===== config.mk =====
export PLATFORM = asap7
export DESIGN_NAME = equation_tracker
export DESIGN_NICKNAME = d
export VERILOG_FILES = /design/src/rtl/equation_tracker.sv
export SDC_FILE = /design/constraint.sdc
export NUM_CORES = 1
export LEC_CHECK = 0
export ABC_AREA = 1
export BUFFER_PORTS_ARGS = -buffer_cell BUFx2_ASAP7_75t_R
export CORE_MARGIN = 1
export CORE_UTILIZATION = 30
export CORNER = TC
export CTS_CLUSTER_DIAMETER = 50
export DETAILED_ROUTE_END_ITERATION = 10
export PLACE_DENSITY_LB_ADDON = 0.12
export RECOVER_POWER = 50
export SLEW_MARGIN = 20
export SYNTH_ARGS = -nofsm -noshare
export SYNTH_HDL_FRONTEND = slang
export SYNTH_SLANG_ARGS = --single-unit

===== constraint.sdc =====
# times in ps, capacitances in fF
create_clock -name clk -period 870 [get_ports clk]
set_input_delay 261 -clock clk [delete_from_list [all_inputs] [get_ports clk]]
set_output_delay 261 -clock clk [all_outputs]
set_load 10 [all_outputs]

===== src/rtl/equation_tracker.sv =====
// Equation tracker: collects NUMBER, OPERATOR, NUMBER from on-screen hits and evaluates the equation.
// It also tracks lives lost to water, using a per-frame cooldown, and latches game-over.
module equation_tracker #(
    parameter int unsigned NUMBERS         = 3,
    parameter int unsigned LIVES           = 3,
    parameter int unsigned COOLDOWN_FRAMES = 30
) (
    input  logic                   clk,
    input  logic                   resetN,
    input  logic                   startOfFrame,
    input  logic [NUMBERS-1:0]     SingleHitPulse,
    input  logic [4*NUMBERS-1:0]   numberValues,
    input  logic [1:0]             operandHit,
    input  logic                   waterCollision,
    input  logic [7:0]             targetValue,
    output logic [7:0]             score,
    output logic [1:0]             lives,
    output logic [7:0]             result,
    output logic [1:0]             phase,
    output logic                   equationDone,
    output logic                   success,
    output logic                   respawnNumbers,
    output logic                   gameOver
);

    typedef enum logic [1:0] {
        S_NUM1 = 2'd0,
        S_OP   = 2'd1,
        S_NUM2 = 2'd2,
        S_EVAL = 2'd3
    } state_t;

    localparam logic [1:0] LIVES_INIT    = LIVES[1:0];
    localparam logic [5:0] COOLDOWN_INIT = COOLDOWN_FRAMES[5:0];

    state_t      state_q, state_d;
    logic [3:0]  a_q, a_d;
    logic [3:0]  b_q, b_d;
    logic        op_q, op_d;          // 0 = plus, 1 = minus
    logic [7:0]  result_q, result_d;
    logic [7:0]  score_q, score_d;
    logic [1:0]  lives_q, lives_d;
    logic [5:0]  cool_q, cool_d;
    logic        lost_q, lost_d;
    logic        over_q, over_d;

    logic        num_hit;
    logic [3:0]  pick_val;
    logic        water_accept;
    logic        eval_active;
    logic        eval_success;
    logic [7:0]  sum_ext;
    logic [7:0]  diff_ext;

    // Scan from the top down so the lowest set index overwrites the others.
    always_comb begin
        pick_val = 4'd0;
        for (int i = NUMBERS - 1; i >= 0; i--) begin
            if (SingleHitPulse[i]) begin
                pick_val = numberValues[4*i +: 4];
            end
        end
    end

    assign num_hit      = |SingleHitPulse;
    assign water_accept = waterCollision && (cool_q == 6'd0) && !lost_q && !over_q;
    assign eval_active  = (state_q == S_EVAL) && !water_accept && !over_q;
    assign eval_success = eval_active && (result_q == targetValue);

    // Both operands are zero-extended, so 8-bit subtraction yields the signed difference.
    assign sum_ext  = {4'd0, a_q} + {4'd0, pick_val};
    assign diff_ext = {4'd0, a_q} - {4'd0, pick_val};

    // State register
    always_ff @(posedge clk or negedge resetN) begin
        if (!resetN) begin
            state_q  <= S_NUM1;
            a_q      <= 4'd0;
            b_q      <= 4'd0;
            op_q     <= 1'b0;
            result_q <= 8'd0;
            score_q  <= 8'd0;
            lives_q  <= LIVES_INIT;
            cool_q   <= 6'd0;
            lost_q   <= 1'b0;
            over_q   <= 1'b0;
        end else begin
            state_q  <= state_d;
            a_q      <= a_d;
            b_q      <= b_d;
            op_q     <= op_d;
            result_q <= result_d;
            score_q  <= score_d;
            lives_q  <= lives_d;
            cool_q   <= cool_d;
            lost_q   <= lost_d;
            over_q   <= over_d;
        end
    end

    // Next-state logic: water acceptance overrides any equation progress.
    always_comb begin
        state_d  = state_q;
        a_d      = a_q;
        b_d      = b_q;
        op_d     = op_q;
        result_d = result_q;
        if (over_q) begin
            state_d = state_q;
        end else if (water_accept) begin
            state_d = S_NUM1;
            a_d     = 4'd0;
            op_d    = 1'b0;
        end else begin
            case (state_q)
                S_NUM1: begin
                    if (num_hit) begin
                        a_d     = pick_val;
                        state_d = S_OP;
                    end
                end
                S_OP: begin
                    if (|operandHit) begin
                        op_d    = !operandHit[0];
                        state_d = S_NUM2;
                    end
                end
                S_NUM2: begin
                    if (num_hit) begin
                        b_d      = pick_val;
                        result_d = op_q ? diff_ext : sum_ext;
                        state_d  = S_EVAL;
                    end
                end
                S_EVAL: begin
                    state_d = S_NUM1;
                end
                default: begin
                    state_d = S_NUM1;
                end
            endcase
        end
    end

    // Score, lives, cooldown and game-over bookkeeping.
    always_comb begin
        score_d = score_q;
        lives_d = lives_q;
        cool_d  = cool_q;
        lost_d  = lost_q;
        over_d  = over_q;
        if (!over_q) begin
            if (eval_success && (score_q != 8'hFF)) begin
                score_d = score_q + 8'd1;
            end
            if (water_accept) begin
                if (lives_q != 2'd0) begin
                    lives_d = lives_q - 2'd1;
                end
                if (lives_q <= 2'd1) begin
                    over_d = 1'b1;
                end
                lost_d = 1'b1;
                cool_d = COOLDOWN_INIT;
            end else if (startOfFrame) begin
                lost_d = 1'b0;
                if (cool_q != 6'd0) begin
                    cool_d = cool_q - 6'd1;
                end
            end
        end
    end

    // Output logic
    always_comb begin
        phase          = state_q;
        equationDone   = eval_active;
        success        = eval_success;
        respawnNumbers = eval_active || water_accept;
        gameOver       = over_q;
        score          = score_q;
        lives          = lives_q;
        result         = result_q;
    end

endmodule


**After elaboration in Yosys (flattened, before gate mapping)**

Cells that the tools add are included.

- Reductions and logical operators: 32
- Muxes and demuxes: 23
- Magnitude comparators: 1
- Bitwise operators: 2
- $add $sub $neg: 5
- Equality and inequality tests: 8

Operators by type and width:

| kind | number |
|---|---|
| $mux W4 | 6 |
| $mux W6 | 3 |
| $reduce_bool A2 Y1 | 7 |
| $reduce_and A3 Y1 | 4 |
| $ne A3 B3 Y1 const B | 3 |
| $add A8 B1 Y8 const B | 1 |
| $eq A8 B8 Y1 | 1 |
| $mux W1 | 8 |
| $mux W2 | 4 |
| $mux W8 | 1 |
| $ne A8 B8 Y1 const B | 1 |
| $pmux W2 S4 | 1 |
| $reduce_and A4 Y1 | 2 |
| $logic_and A1 B1 Y1 | 7 |
| $logic_not A6 Y1 | 1 |
| $reduce_bool A6 Y1 | 1 |
| $sub A6 B1 Y6 const B | 1 |
| $add A4 B4 Y5 | 1 |
| $sub A4 B4 Y5 | 1 |
| $eq A2 B2 Y1 const B | 2 |
| $logic_not A1 Y1 | 4 |
| $reduce_and A2 Y1 | 2 |
| $reduce_or A3 Y1 | 1 |
| $eq A2 B1 Y1 const B | 1 |
| other kinds (6) | 7 |

- Bits of input ports: 29
- Logic and storage cells: 80
- Register bits after elaboration: 33
- Output and inout bits: 24

**Logic depth before layout (Yosys ltp)**

Gate-level depths: netlist (run 1).

- Depth in word-level cells: 10
- Depth in mapped cells: 11
- Gate-level depth less buffers: 11

**Worst setup path before layout (run 1)**

Ideal clock, no wire load.

- Path type: input-to-output
- Start point: in waterCollision
- End point: out success
- Stages on the path: 4
- Arrival: 400.1 ps
- Path slack: 208.9 ps
- Path buffers: 0
- Required time: 609.0 ps
- Path through: AND3x1 > AOI21x1 > NAND2x2 > NOR2x1

- Word-level cells in the longest chain between the ends: 7

Ends and longest elaborated chain:

| what | line | text |
|---|---|---|
| start, declared | 14 | `input logic waterCollision,` |
| $logic_and A1 B1 Y1 (3 in series) | 66 | `assign water_accept = waterCollision && (cool_q == 6'd0) && !lost_q && !over_q;` |
| $logic_not A1 Y1 | 67 | `assign eval_active = (state_q == S_EVAL) && !water_accept && !over_q;` |
| $logic_and A1 B1 Y1 (2 in series) | 67 |  |
| $logic_and A1 B1 Y1 | 68 | `assign eval_success = eval_active && (result_q == targetValue);` |
| end, declared | 21 | `output logic success,` |

Every way passes these cells.

**Final worst setup path (run 1)**

- Start point: in waterCollision
- End point: out respawnNumbers

- Word-level cells in the longest chain between the ends: 7

Ends and longest elaborated chain:

| what | line | text |
|---|---|---|
| $logic_and A1 B1 Y1 (*) (3 in series) | 66 |  |
| $logic_not A1 Y1 | 67 |  |
| $logic_and A1 B1 Y1 (2 in series) | 67 |  |
| $logic_or A1 B1 Y1 (*) | 179 | `respawnNumbers = eval_active \|\| water_accept;` |
| end, declared | 22 | `output logic respawnNumbers,` |

Every way passes the cells marked *; elsewhere a longest branch is shown, timed or not.

==> reports/qor.csv, run 1 <==
metric,value,unit
grt_max_degree,32,
clkPwrFrac,12.2,%
ctsHtreeMaxLevel,2,
drive_above_1_share,32.7,%
drt_first_pass_iters,3,
synthFlopType,DFFASRHQNx1,
start_kind,primary input,
slew_viol_final,0,
ys_types,34,
worstHoldPathType,flop to flop,
post-cts-setup-buffers,0,
synth_top_cell_area_share,33.3,%
track_usage,4.94,%
gp_congestion,0.507,
area_growth,20.6,%
yosysMostFrequentCell,INVx1,
finalCritPeriodShare,80.4,%
clock_skew,4.44,ps
wl_per_cell,1.47,microns
rows,39,
critical_path_class,primary input to output pin,
cts_tree,built,
routed_wl,627,microns
cp_max_fo,10,
synth_seq_area_share,33.3,%
synth_commonest_cells,"INVx1 (42), NAND2x1 (35), DFFASRHQNx1 (31)",
drt_iter0_drc,34,
cts_buffers,5,
io_pins,53,
hold_viol,0,
power_frac_seq,29.0,%
worst_ep_arrival_time,439,ps
postSynthAreaPerCell,0.131,sq um
clock_latency,56,ps
die_x,12.8,microns
vdd_drop_max,0.00271,V
setup_slack,170,ps
grt_pass1_vias,2369,
power.density,6300,nW/um^2
worstMarginPinSlew,149,ps
ys_seq_elements,31,
fmax,1430,MHz
comb_power_share,58.8,%
num_vias,2359,
swShare,49.9,%
grt_overflow,0,
setup_violations,0,
end_kind,output pin,
die-area,165,sq um
initial_core_util,31.0,%
drc,0,
synthCells,268,
ctsResizeCount,0,
synth_top_cell_by_area,DFFASRHQNx1,
status,"finished, final reports clean",
yosys_warnings,1,
cts.sinks,31,
synthTopCellsByArea,"DFFASRHQNx1 (33%), NAND2x1 (8.7%), XOR2x2 (8.6%)",
place_inst,419,
min_period,700,ps
rsz0062_at_grt,false,
setup_tns,0,ps
ant_nets,0,
die_h,12.8,microns
vias_per_cell,5.52,
coreArea,114,sq um
diodes,0,
relSlewSlack,53.5,%
crit_required,609,ps
p_int,0.134,mW
grt_pass1_wl,1070,microns
power_leakage,28.8,nW
netlist_area,35.2,sq um
dp_hpwl,519,microns
place_ws,182,ps
synthArstFlopShare,100,%
nets,377,
cts_hold_buf,0,
path_clk_slew,22,ps
drv_cap,0,
root_buffer,BUFx4,
io_buffers,52,
max-clock-path-buffers,2,
switchingPower,0.134,mW
final_cells,427,
[state kept, by name (all words and copies together), names as in the netlist]
| register | count |
|---|---|
| lives | 2 |
| op_q | 1 |
| phase | 2 |
| gameOver | 1 |
| cool_q | 6 |
| result | 6 |
| score | 8 |
| a_q | 4 |
| lost_q | 1 |
[critical path, cell delays in order]
cell and delay [ps]:
BUFx2 14, AND3x1 33, INVx1 14, NOR2x1 46, AO21x1 30, BUFx2 38
[cells by family (layout without fill, tap and decap cells)]
family	count (synthesis)	in the layout	synth area share, %
and+or+nand+nor	91	91	26.2
DFF	31	31	33.3
AOI/OAI and AO/OA	66	66	21.6
other	1	31	0.124
buffers and inverters	56	107	8.23
xor gates and xnor gates	23	23	10.5
[metal layers]
| layer | wire length [microns] | track usage, % | share of wire (%) |
|---|---|---|---|
| M3 | 289 | 9.46 | 46 |
| M4 | 48 | 2.16 | 7.7 |
| M7 | 0 | 0 | 0 |
| M5 | 19 | 1.40 | 3.0 |
| M6 | 0 | 0 | 0 |
| M2 | 270 | 11.2 | 43 |
[power by group through the flow]
stage / logic, mW / clock network (mW) / registers [mW]
floorplan: 0.148 / 0 / 0.0713
global placement: 0.159 / 0 / 0.0792
detailed placement: 0.160 / 0 / 0.0793
CTS: 0.160 / 0.0335 / 0.0782
global route: 0.166 / 0.0347 / 0.0796
finish: 0.157 / 0.0326 / 0.0777
[stage by stage]
stage / hold WS (ps) / power [mW] / cell area (sq um) / utilization (%)
2_1_floorplan: 62.1 / 0.219 / 36.6 / -
3_3_place_gp: 64.7 / 0.239 / 41.9 / 36.8
3_5_place_dp: 65.1 / 0.239 / 41.9 / 36.8
4_1_cts: 64.5 / 0.272 / 42.8 / 37.6
5_1_grt: 67.4 / 0.280 / 42.5 / 37.4
6_report: 64.7 / 0.268 / 42.5 / 37.4
[cells in the final DEF (no fill, tap or decap), types with 2 or more instances in the layout]
master | netlist | final
AOI21x1 | 21 | 21
AND2x2 | 9 | 9
AND4x1 | 2 | 2
BUFx4 | 0 | 5
AND3x1 | 7 | 7
NOR2x2 | 6 | 5
NOR2x1 | 14 | 15
NAND2x1 | 35 | 36
TIEHIx1 | 1 | 31
XOR2x2 | 19 | 19
OA21x2 | 2 | 2
INVx2 | 2 | 2
AND3x2 | 2 | 2
INVx1 | 42 | 43
BUFx2 | 6 | 52
NAND2x2 | 6 | 5
OAI21x1 | 25 | 25
NAND3x1 | 4 | 4
AO21x1 | 12 | 12
INVx4 | 0 | 2
XNOR2x2 | 3 | 3
DFFASRHQNx1 | 31 | 31
INVx3 | 3 | 2
OR2x2 | 3 | 3
[final cells by class]
class | count | area [sq um]
clock inverters | 2 | 0.175
clock buffers | 6 | 0.714
well taps | 78 | 2.27
tie cells | 31 | 1.36
fillers | 633 | 71.2
inverters | 47 | 2.14
repair buffers | 52 | 3.79
flip-flops and latches | 31 | 11.8
multi-input cells | 180 | 20.3
[worst paths after layout]
path | start | to | slack [ps] | depth (start not counted)
min in group asynchronous | resetN | gameOver | 229 | 1
setup reg to reg | gameOver | cool_q[2] | 490 | 7
max in group asynchronous | resetN | lives[1] | 578 | 1
hold / removal | cool_q[0] | cool_q[0] | 65 | 1
setup / recovery | waterCollision | respawnNumbers | 170 | 6
hold reg to reg | cool_q[0] | cool_q[0] | 65 | 1
Note: power is estimated with default switching activity, not from simulation.
==> inputs of run 2 (changes only) <==
==> constraint.sdc (replaced) <==
# times in ps, capacitances in fF
create_clock -name clk -period 640 [get_ports clk]
set_input_delay 192 -clock clk [delete_from_list [all_inputs] [get_ports clk]]
set_output_delay 192 -clock clk [all_outputs]
set_load 10 [all_outputs]
==> reports/qor.csv, run 2 (synthesis gave the netlist of run 1 again) <==
metric,value,unit,change
cp_max_fo,10,,unchanged
status,"finished, final reports clean",,unchanged
end_kind,output pin,,unchanged
cts_buffers,5,,unchanged
root_buffer,BUFx4,,unchanged
ctsResizeCount,0,,unchanged
place_ws,90.5,ps,was 182 ps
relSlewSlack,53.6,%,was 53.5%
area_growth,20.6,%,unchanged
die-area,165,sq um,unchanged
die_x,12.8,microns,unchanged
grt_max_degree,32,,unchanged
worstMarginPinSlew,148,ps,was 149 ps
vdd_drop_max,0.00350,V,was 0.00271 V
final_core_util,37.4,%,unchanged
finalCritPeriodShare,87.4,%,
fmax,1790,MHz,
worst_ep_arrival_time,367,ps,was 439 ps
power_leakage,28.8,nW,unchanged
cts_tree,built,,unchanged
grt_pass1_wl,1080,microns,was 1070 microns
ant_nets,0,,unchanged
gp_congestion,0.507,,unchanged
io_pins,53,,unchanged
coreArea,114,sq um,unchanged
place_inst,419,,unchanged
grt_pass1_vias,2353,,"was 2,369"
p_total,0.364,mW,was 0.268 mW
rsz0062_at_grt,false,,unchanged
setup_tns,0,ps,unchanged
critical_path_class,primary input to output pin,,unchanged
rows,39,,unchanged
nets,377,,unchanged
clock_latency,56,ps,about the same
power.density,8550,nW/um^2,was 6300 nW/um^2
ctsHtreeMaxLevel,2,,unchanged
setup_violations,0,,unchanged
wl_per_cell,1.49,microns,was 1.47 microns
num_vias,2353,,"was 2,359"
min_period,559,ps,
path_clk_slew,22,ps,about the same
drt_iter0_drc,34,,unchanged
io_buffers,52,,unchanged
die_h,12.8,microns,unchanged
vias_per_cell,5.51,,was 5.52
drive_above_1_share,32.7,%,unchanged
final_cells,427,,unchanged
mostFrequentLayoutCells,"BUFx2 (52), INVx1 (43), NAND2x1 (36), DFFASRHQNx1 (31), TIEHIx1 (31)",,unchanged
drv_cap,0,,unchanged
diodes,0,,unchanged
post-cts-setup-buffers,0,,unchanged
drt_first_pass_iters,2,,was 3
cts.sinks,31,,unchanged
hold_viol,0,,unchanged
worstHoldPathType,flop to flop,,unchanged
slew_viol_final,0,,unchanged
initial_core_util,31.0,%,unchanged
setup_slack,80.6,ps,was 170 ps
grt_overflow,0,,unchanged
drc,0,,unchanged
clock_skew,3.96,ps,was 4.44 ps
cts_hold_buf,0,,unchanged
dp_hpwl,519,microns,unchanged
start_kind,primary input,,unchanged
crit_required,448,ps,was 609 ps
track_usage,5.00,%,was 4.94%
final_common_cell,BUFx2,,unchanged
max-clock-path-buffers,2,,unchanged
largest_reg_flops,8,,unchanged
routed_wl,635,microns,was 627 microns
==> run 2: final timing paths <==
| kind | endpoint | slack [ps] | cells past startpoint | from |
|---|---|---|---|---|
| setup / recovery | respawnNumbers | 81 | 6 | waterCollision |
| hold reg to reg | cool_q[0] | 65 | 1 | cool_q[0] |
| max in group asynchronous | lives[1] | 417 | 1 | resetN |
| min in group asynchronous | gameOver | 160 | 1 | resetN |
| hold / removal | cool_q[0] | 65 | 1 | cool_q[0] |
| setup reg to reg | cool_q[2] | 256 | 7 | gameOver |
==> run 2: area by class of cell <==
class	count	area, sq um
clock buffer	6	0.714
clock inverter	2	0.175
fill	613	71.2
inverter	47	2.14
multi-input combinational	180	20.3
sequential	31	11.8
tap	78	2.27
tie	31	1.36
timing repair buffer	52	3.79
==> run 2: report_power, final <==
group	total (mW)	leakage (nW)	switching, mW	internal [mW]
logic	0.214	22.6	0.131	0.0830
clock network	0.0441	1.11	0.0220	0.0221
registers	0.106	5.08	0.0285	0.0772
==> run 2: critical path, stage by stage <==
cell	delay [ps]
BUFx2	14
AND3x1	33
INVx1	14
NOR2x1	46
AO21x1	29
BUFx2	37
==> run 2: metal layers <==
layer / wire length [microns] / GRT usage [%] / vias up
M6: 0 / 0 / 0
M4: 45 / 2.21 / 26
M5: 20 / 1.40 / 0
M7: 0 / 0 / -
M2: 277 / 11.5 / 1280
M3: 292 / 9.42 / 79
M1: - / - / 968
==> run 2: per-stage QoR <==
step | hold WS, ps | instance area [sq um]
3_3_place_gp | 64.7 | 41.9
6_report | 64.7 | 42.5
2_1_floorplan | 62.1 | 36.6
5_1_grt | 67.2 | 42.5
3_5_place_dp | 65.0 | 41.9
4_1_cts | 64.4 | 42.8
==> inputs of run 3 (changes only) <==
--- a/config.mk
+++ b/config.mk
@@ -5,7 +5,7 @@
 export SDC_FILE = /design/constraint.sdc
 export NUM_CORES = 1
 export LEC_CHECK = 0
-export ABC_AREA = 1
+export ABC_CLOCK_PERIOD_IN_PS = 640
 export BUFFER_PORTS_ARGS = -buffer_cell BUFx2_ASAP7_75t_R
 export CORE_MARGIN = 1
 export CORE_UTILIZATION = 30
==> reports/qor.csv, run 3 <==
metric,value,unit,change
status,"finished, final reports clean",,unchanged
setup_violations,0,,unchanged
setup_tns,0,ps,unchanged
critical_path_class,primary input to output pin,,unchanged
worstMarginPinSlew,148,ps,about the same
cts_buffers,5,,unchanged
grt_pass1_wl,927,microns,was 1080 microns
drt_iter0_drc,31,,was 34
io_buffers,52,,unchanged
rrSetupSlack,293,ps,was 256 ps
final_common_cell,BUFx2,,unchanged
worst_ep_arrival_time,385,ps,was 367 ps
ys_seq_elements,31,,unchanged
dp_hpwl,453,microns,was 519 microns
root_buffer,BUFx2,,was BUFx4
grt_overflow,0,,unchanged
mostFrequentLayoutCells,"BUFx2 (58), INVx1 (33), DFFASRHQNx1 (31), TIEHIx1 (31), AO21x1 (23)",,"was BUFx2 (52), INVx1 (43), NAND2x1 (36), DFFASRHQNx1 (31), TIEHIx1 (31)"
cts.sinks,31,,unchanged
max-clock-path-buffers,2,,unchanged
drv_cap,0,,unchanged
path_clk_slew,30,ps,was 22 ps
synthArstFlopShare,100,%,unchanged
diodes,0,,unchanged
gp_congestion,0.504,,was 0.507
end_kind,output pin,,unchanged
routed_wl,565,microns,was 635 microns
track_usage,5.12,%,was 5.00%
num_vias,2099,,"was 2,353"
io_pins,53,,unchanged
synthFlopType,DFFASRHQNx1,,unchanged
wl_per_cell,1.52,microns,was 1.49 microns
rows,36,,was 39
synthTopCellsByArea,"DFFASRHQNx1 (40%), XNOR2x2 (8.8%), AO21x1 (6.9%)",,"was DFFASRHQNx1 (33%), NAND2x1 (8.7%), XOR2x2 (8.6%)"
die-area,141,sq um,was 165 sq um
vias_per_cell,5.64,,was 5.51
fmax,1730,MHz,was 1790 MHz
hold_viol,0,,unchanged
cts_tree,built,,unchanged
synthCells,215,,was 268
synth_top_cell_by_area,DFFASRHQNx1,,unchanged
postSynthAreaPerCell,0.136,sq um,was 0.131 sq um
finalCritPeriodShare,90.2,%,was 87.4%
synth_commonest_cells,"INVx1 (33), DFFASRHQNx1 (31), AO21x1 (23)",,"was INVx1 (42), NAND2x1 (35), DFFASRHQNx1 (31)"
grt_pass1_vias,2096,,"was 2,353"
relSlewSlack,53.7,%,was 53.6%
yosysMostFrequentCell,INVx1,,unchanged
drc,0,,unchanged
largest_reg_flops,8,,unchanged
synth_top_cell_area_share,40.2,%,was 33.3%
drive_above_1_share,38.0,%,was 32.7%
nets,328,,was 377
place_ws,64.3,ps,was 90.5 ps
ctsResizeCount,0,,unchanged
ctsHtreeMaxLevel,2,,unchanged
netlist_area,29.2,sq um,was 35.2 sq um
cts_hold_buf,0,,unchanged
rsz0062_at_grt,false,,unchanged
area_growth,25.9,%,was 20.6%
worstHoldPathType,flop to flop,,unchanged
grt_max_degree,32,,unchanged
start_kind,primary input,,unchanged
yosys_warnings,1,,unchanged
clock_latency,51,ps,was 56 ps
coreArea,95.5,sq um,was 114 sq um
p_total,0.327,mW,was 0.364 mW
synth_seq_area_share,40.2,%,was 33.3%
die_x,11.9,microns,was 12.8 microns
clock_skew,5.40,ps,was 3.96 ps
min_period,577,ps,was 559 ps
ys_types,29,,was 34
die_h,11.9,microns,was 12.8 microns
slew_viol_final,0,,unchanged
vdd_drop_max,0.00230,V,was 0.00350 V
fillers,521,,was 613
power_leakage,25.6,nW,was 28.8 nW
initial_core_util,30.6,%,was 31.0%
crit_required,448,ps,about the same
final_core_util,38.5,%,was 37.4%
cp_max_fo,4,,was 10
drt_first_pass_iters,3,,was 2
ant_nets,0,,unchanged
power.density,8870,nW/um^2,was 8550 nW/um^2
post-cts-setup-buffers,0,,unchanged
setup_slack,62.9,ps,was 80.6 ps
[run 3: cell types whose count changed in the layout (fill, tap and decap cells not counted), sizes merged, moves of 11 or more]
cell,change
NAND2,-30
AOI21,-18
NOR2,-18
OAI21,-17
XOR2,-16
INV,-15
XNOR2,+15
AO21,+11
[run 3: area by class of cell]
type	count	area (sq um)	share of cell area [%]
well taps	72	2.10	5.70
clock buffers	7	0.744	2.02
clock inverters	1	0.0729	0.198
tie cells	31	1.36	3.68
repair buffers	53	3.86	10.5
flip-flops and latches	31	11.8	31.9
inverters	33	1.44	3.92
multi-input cells	144	15.5	42.1
[run 3: through the flow]
stage          std cells  instance area, sq um  hold slack (ps)
2_1_floorplan        245                  30.6             52.7
5_1_grt              372                  36.8             55.3
4_1_cts              372                  36.8             53.4
3_3_place_gp         364                  36.0             55.2
3_5_place_dp         364                  36.0             54.7
6_report             372                  36.8             53.4
[run 3: per-layer routing]
layer / vias to the layer above / track usage [%] / wire (microns)
M7: - / 0 / 0
M6: 0 / 0 / 0
M5: 0 / 1.54 / 23
M4: 28 / 2.21 / 53
M3: 105 / 9.32 / 248
M2: 1112 / 12.2 / 240
M1: 854 / - / -
[run 3: path summary, 6_finish.rpt]
check | start | end | depth (start not counted)
min in group asynchronous | resetN | score[0] | 1
worst max-delay path | waterCollision | success | 7
worst min register to register | cool_q[5] | cool_q[5] | 1
max in group asynchronous | resetN | lives[0] | 1
worst max register to register | gameOver | score[6] | 7
worst min-delay path | cool_q[5] | cool_q[5] | 1
[run 3: kinds of logic after synthesis]
logic type / share of synthesized area, %
other: 0.150
adders and majority gates: 0.897
buffers and inverters: 6.73
DFF: 40.2
and+or+nand+nor: 22.0
AOI/OAI and AO/OA: 17.8
xor gates and xnor gates: 12.2
[run 3: critical path: stages]
cell and delay [ps]:
BUFx2 15, AND3x2 19, AND3x1 19, OR4x1 52, OR4x1 40, INVx1 9, BUFx2 36
[run 3: report_power, final]
part	internal [mW]	switching, mW	leakage, nW
Sequential	0.0765	0.0224	5.23
Combinational	0.0852	0.102	19.4
Clock	0.0203	0.0203	0.964
Total	0.182	0.145	25.6
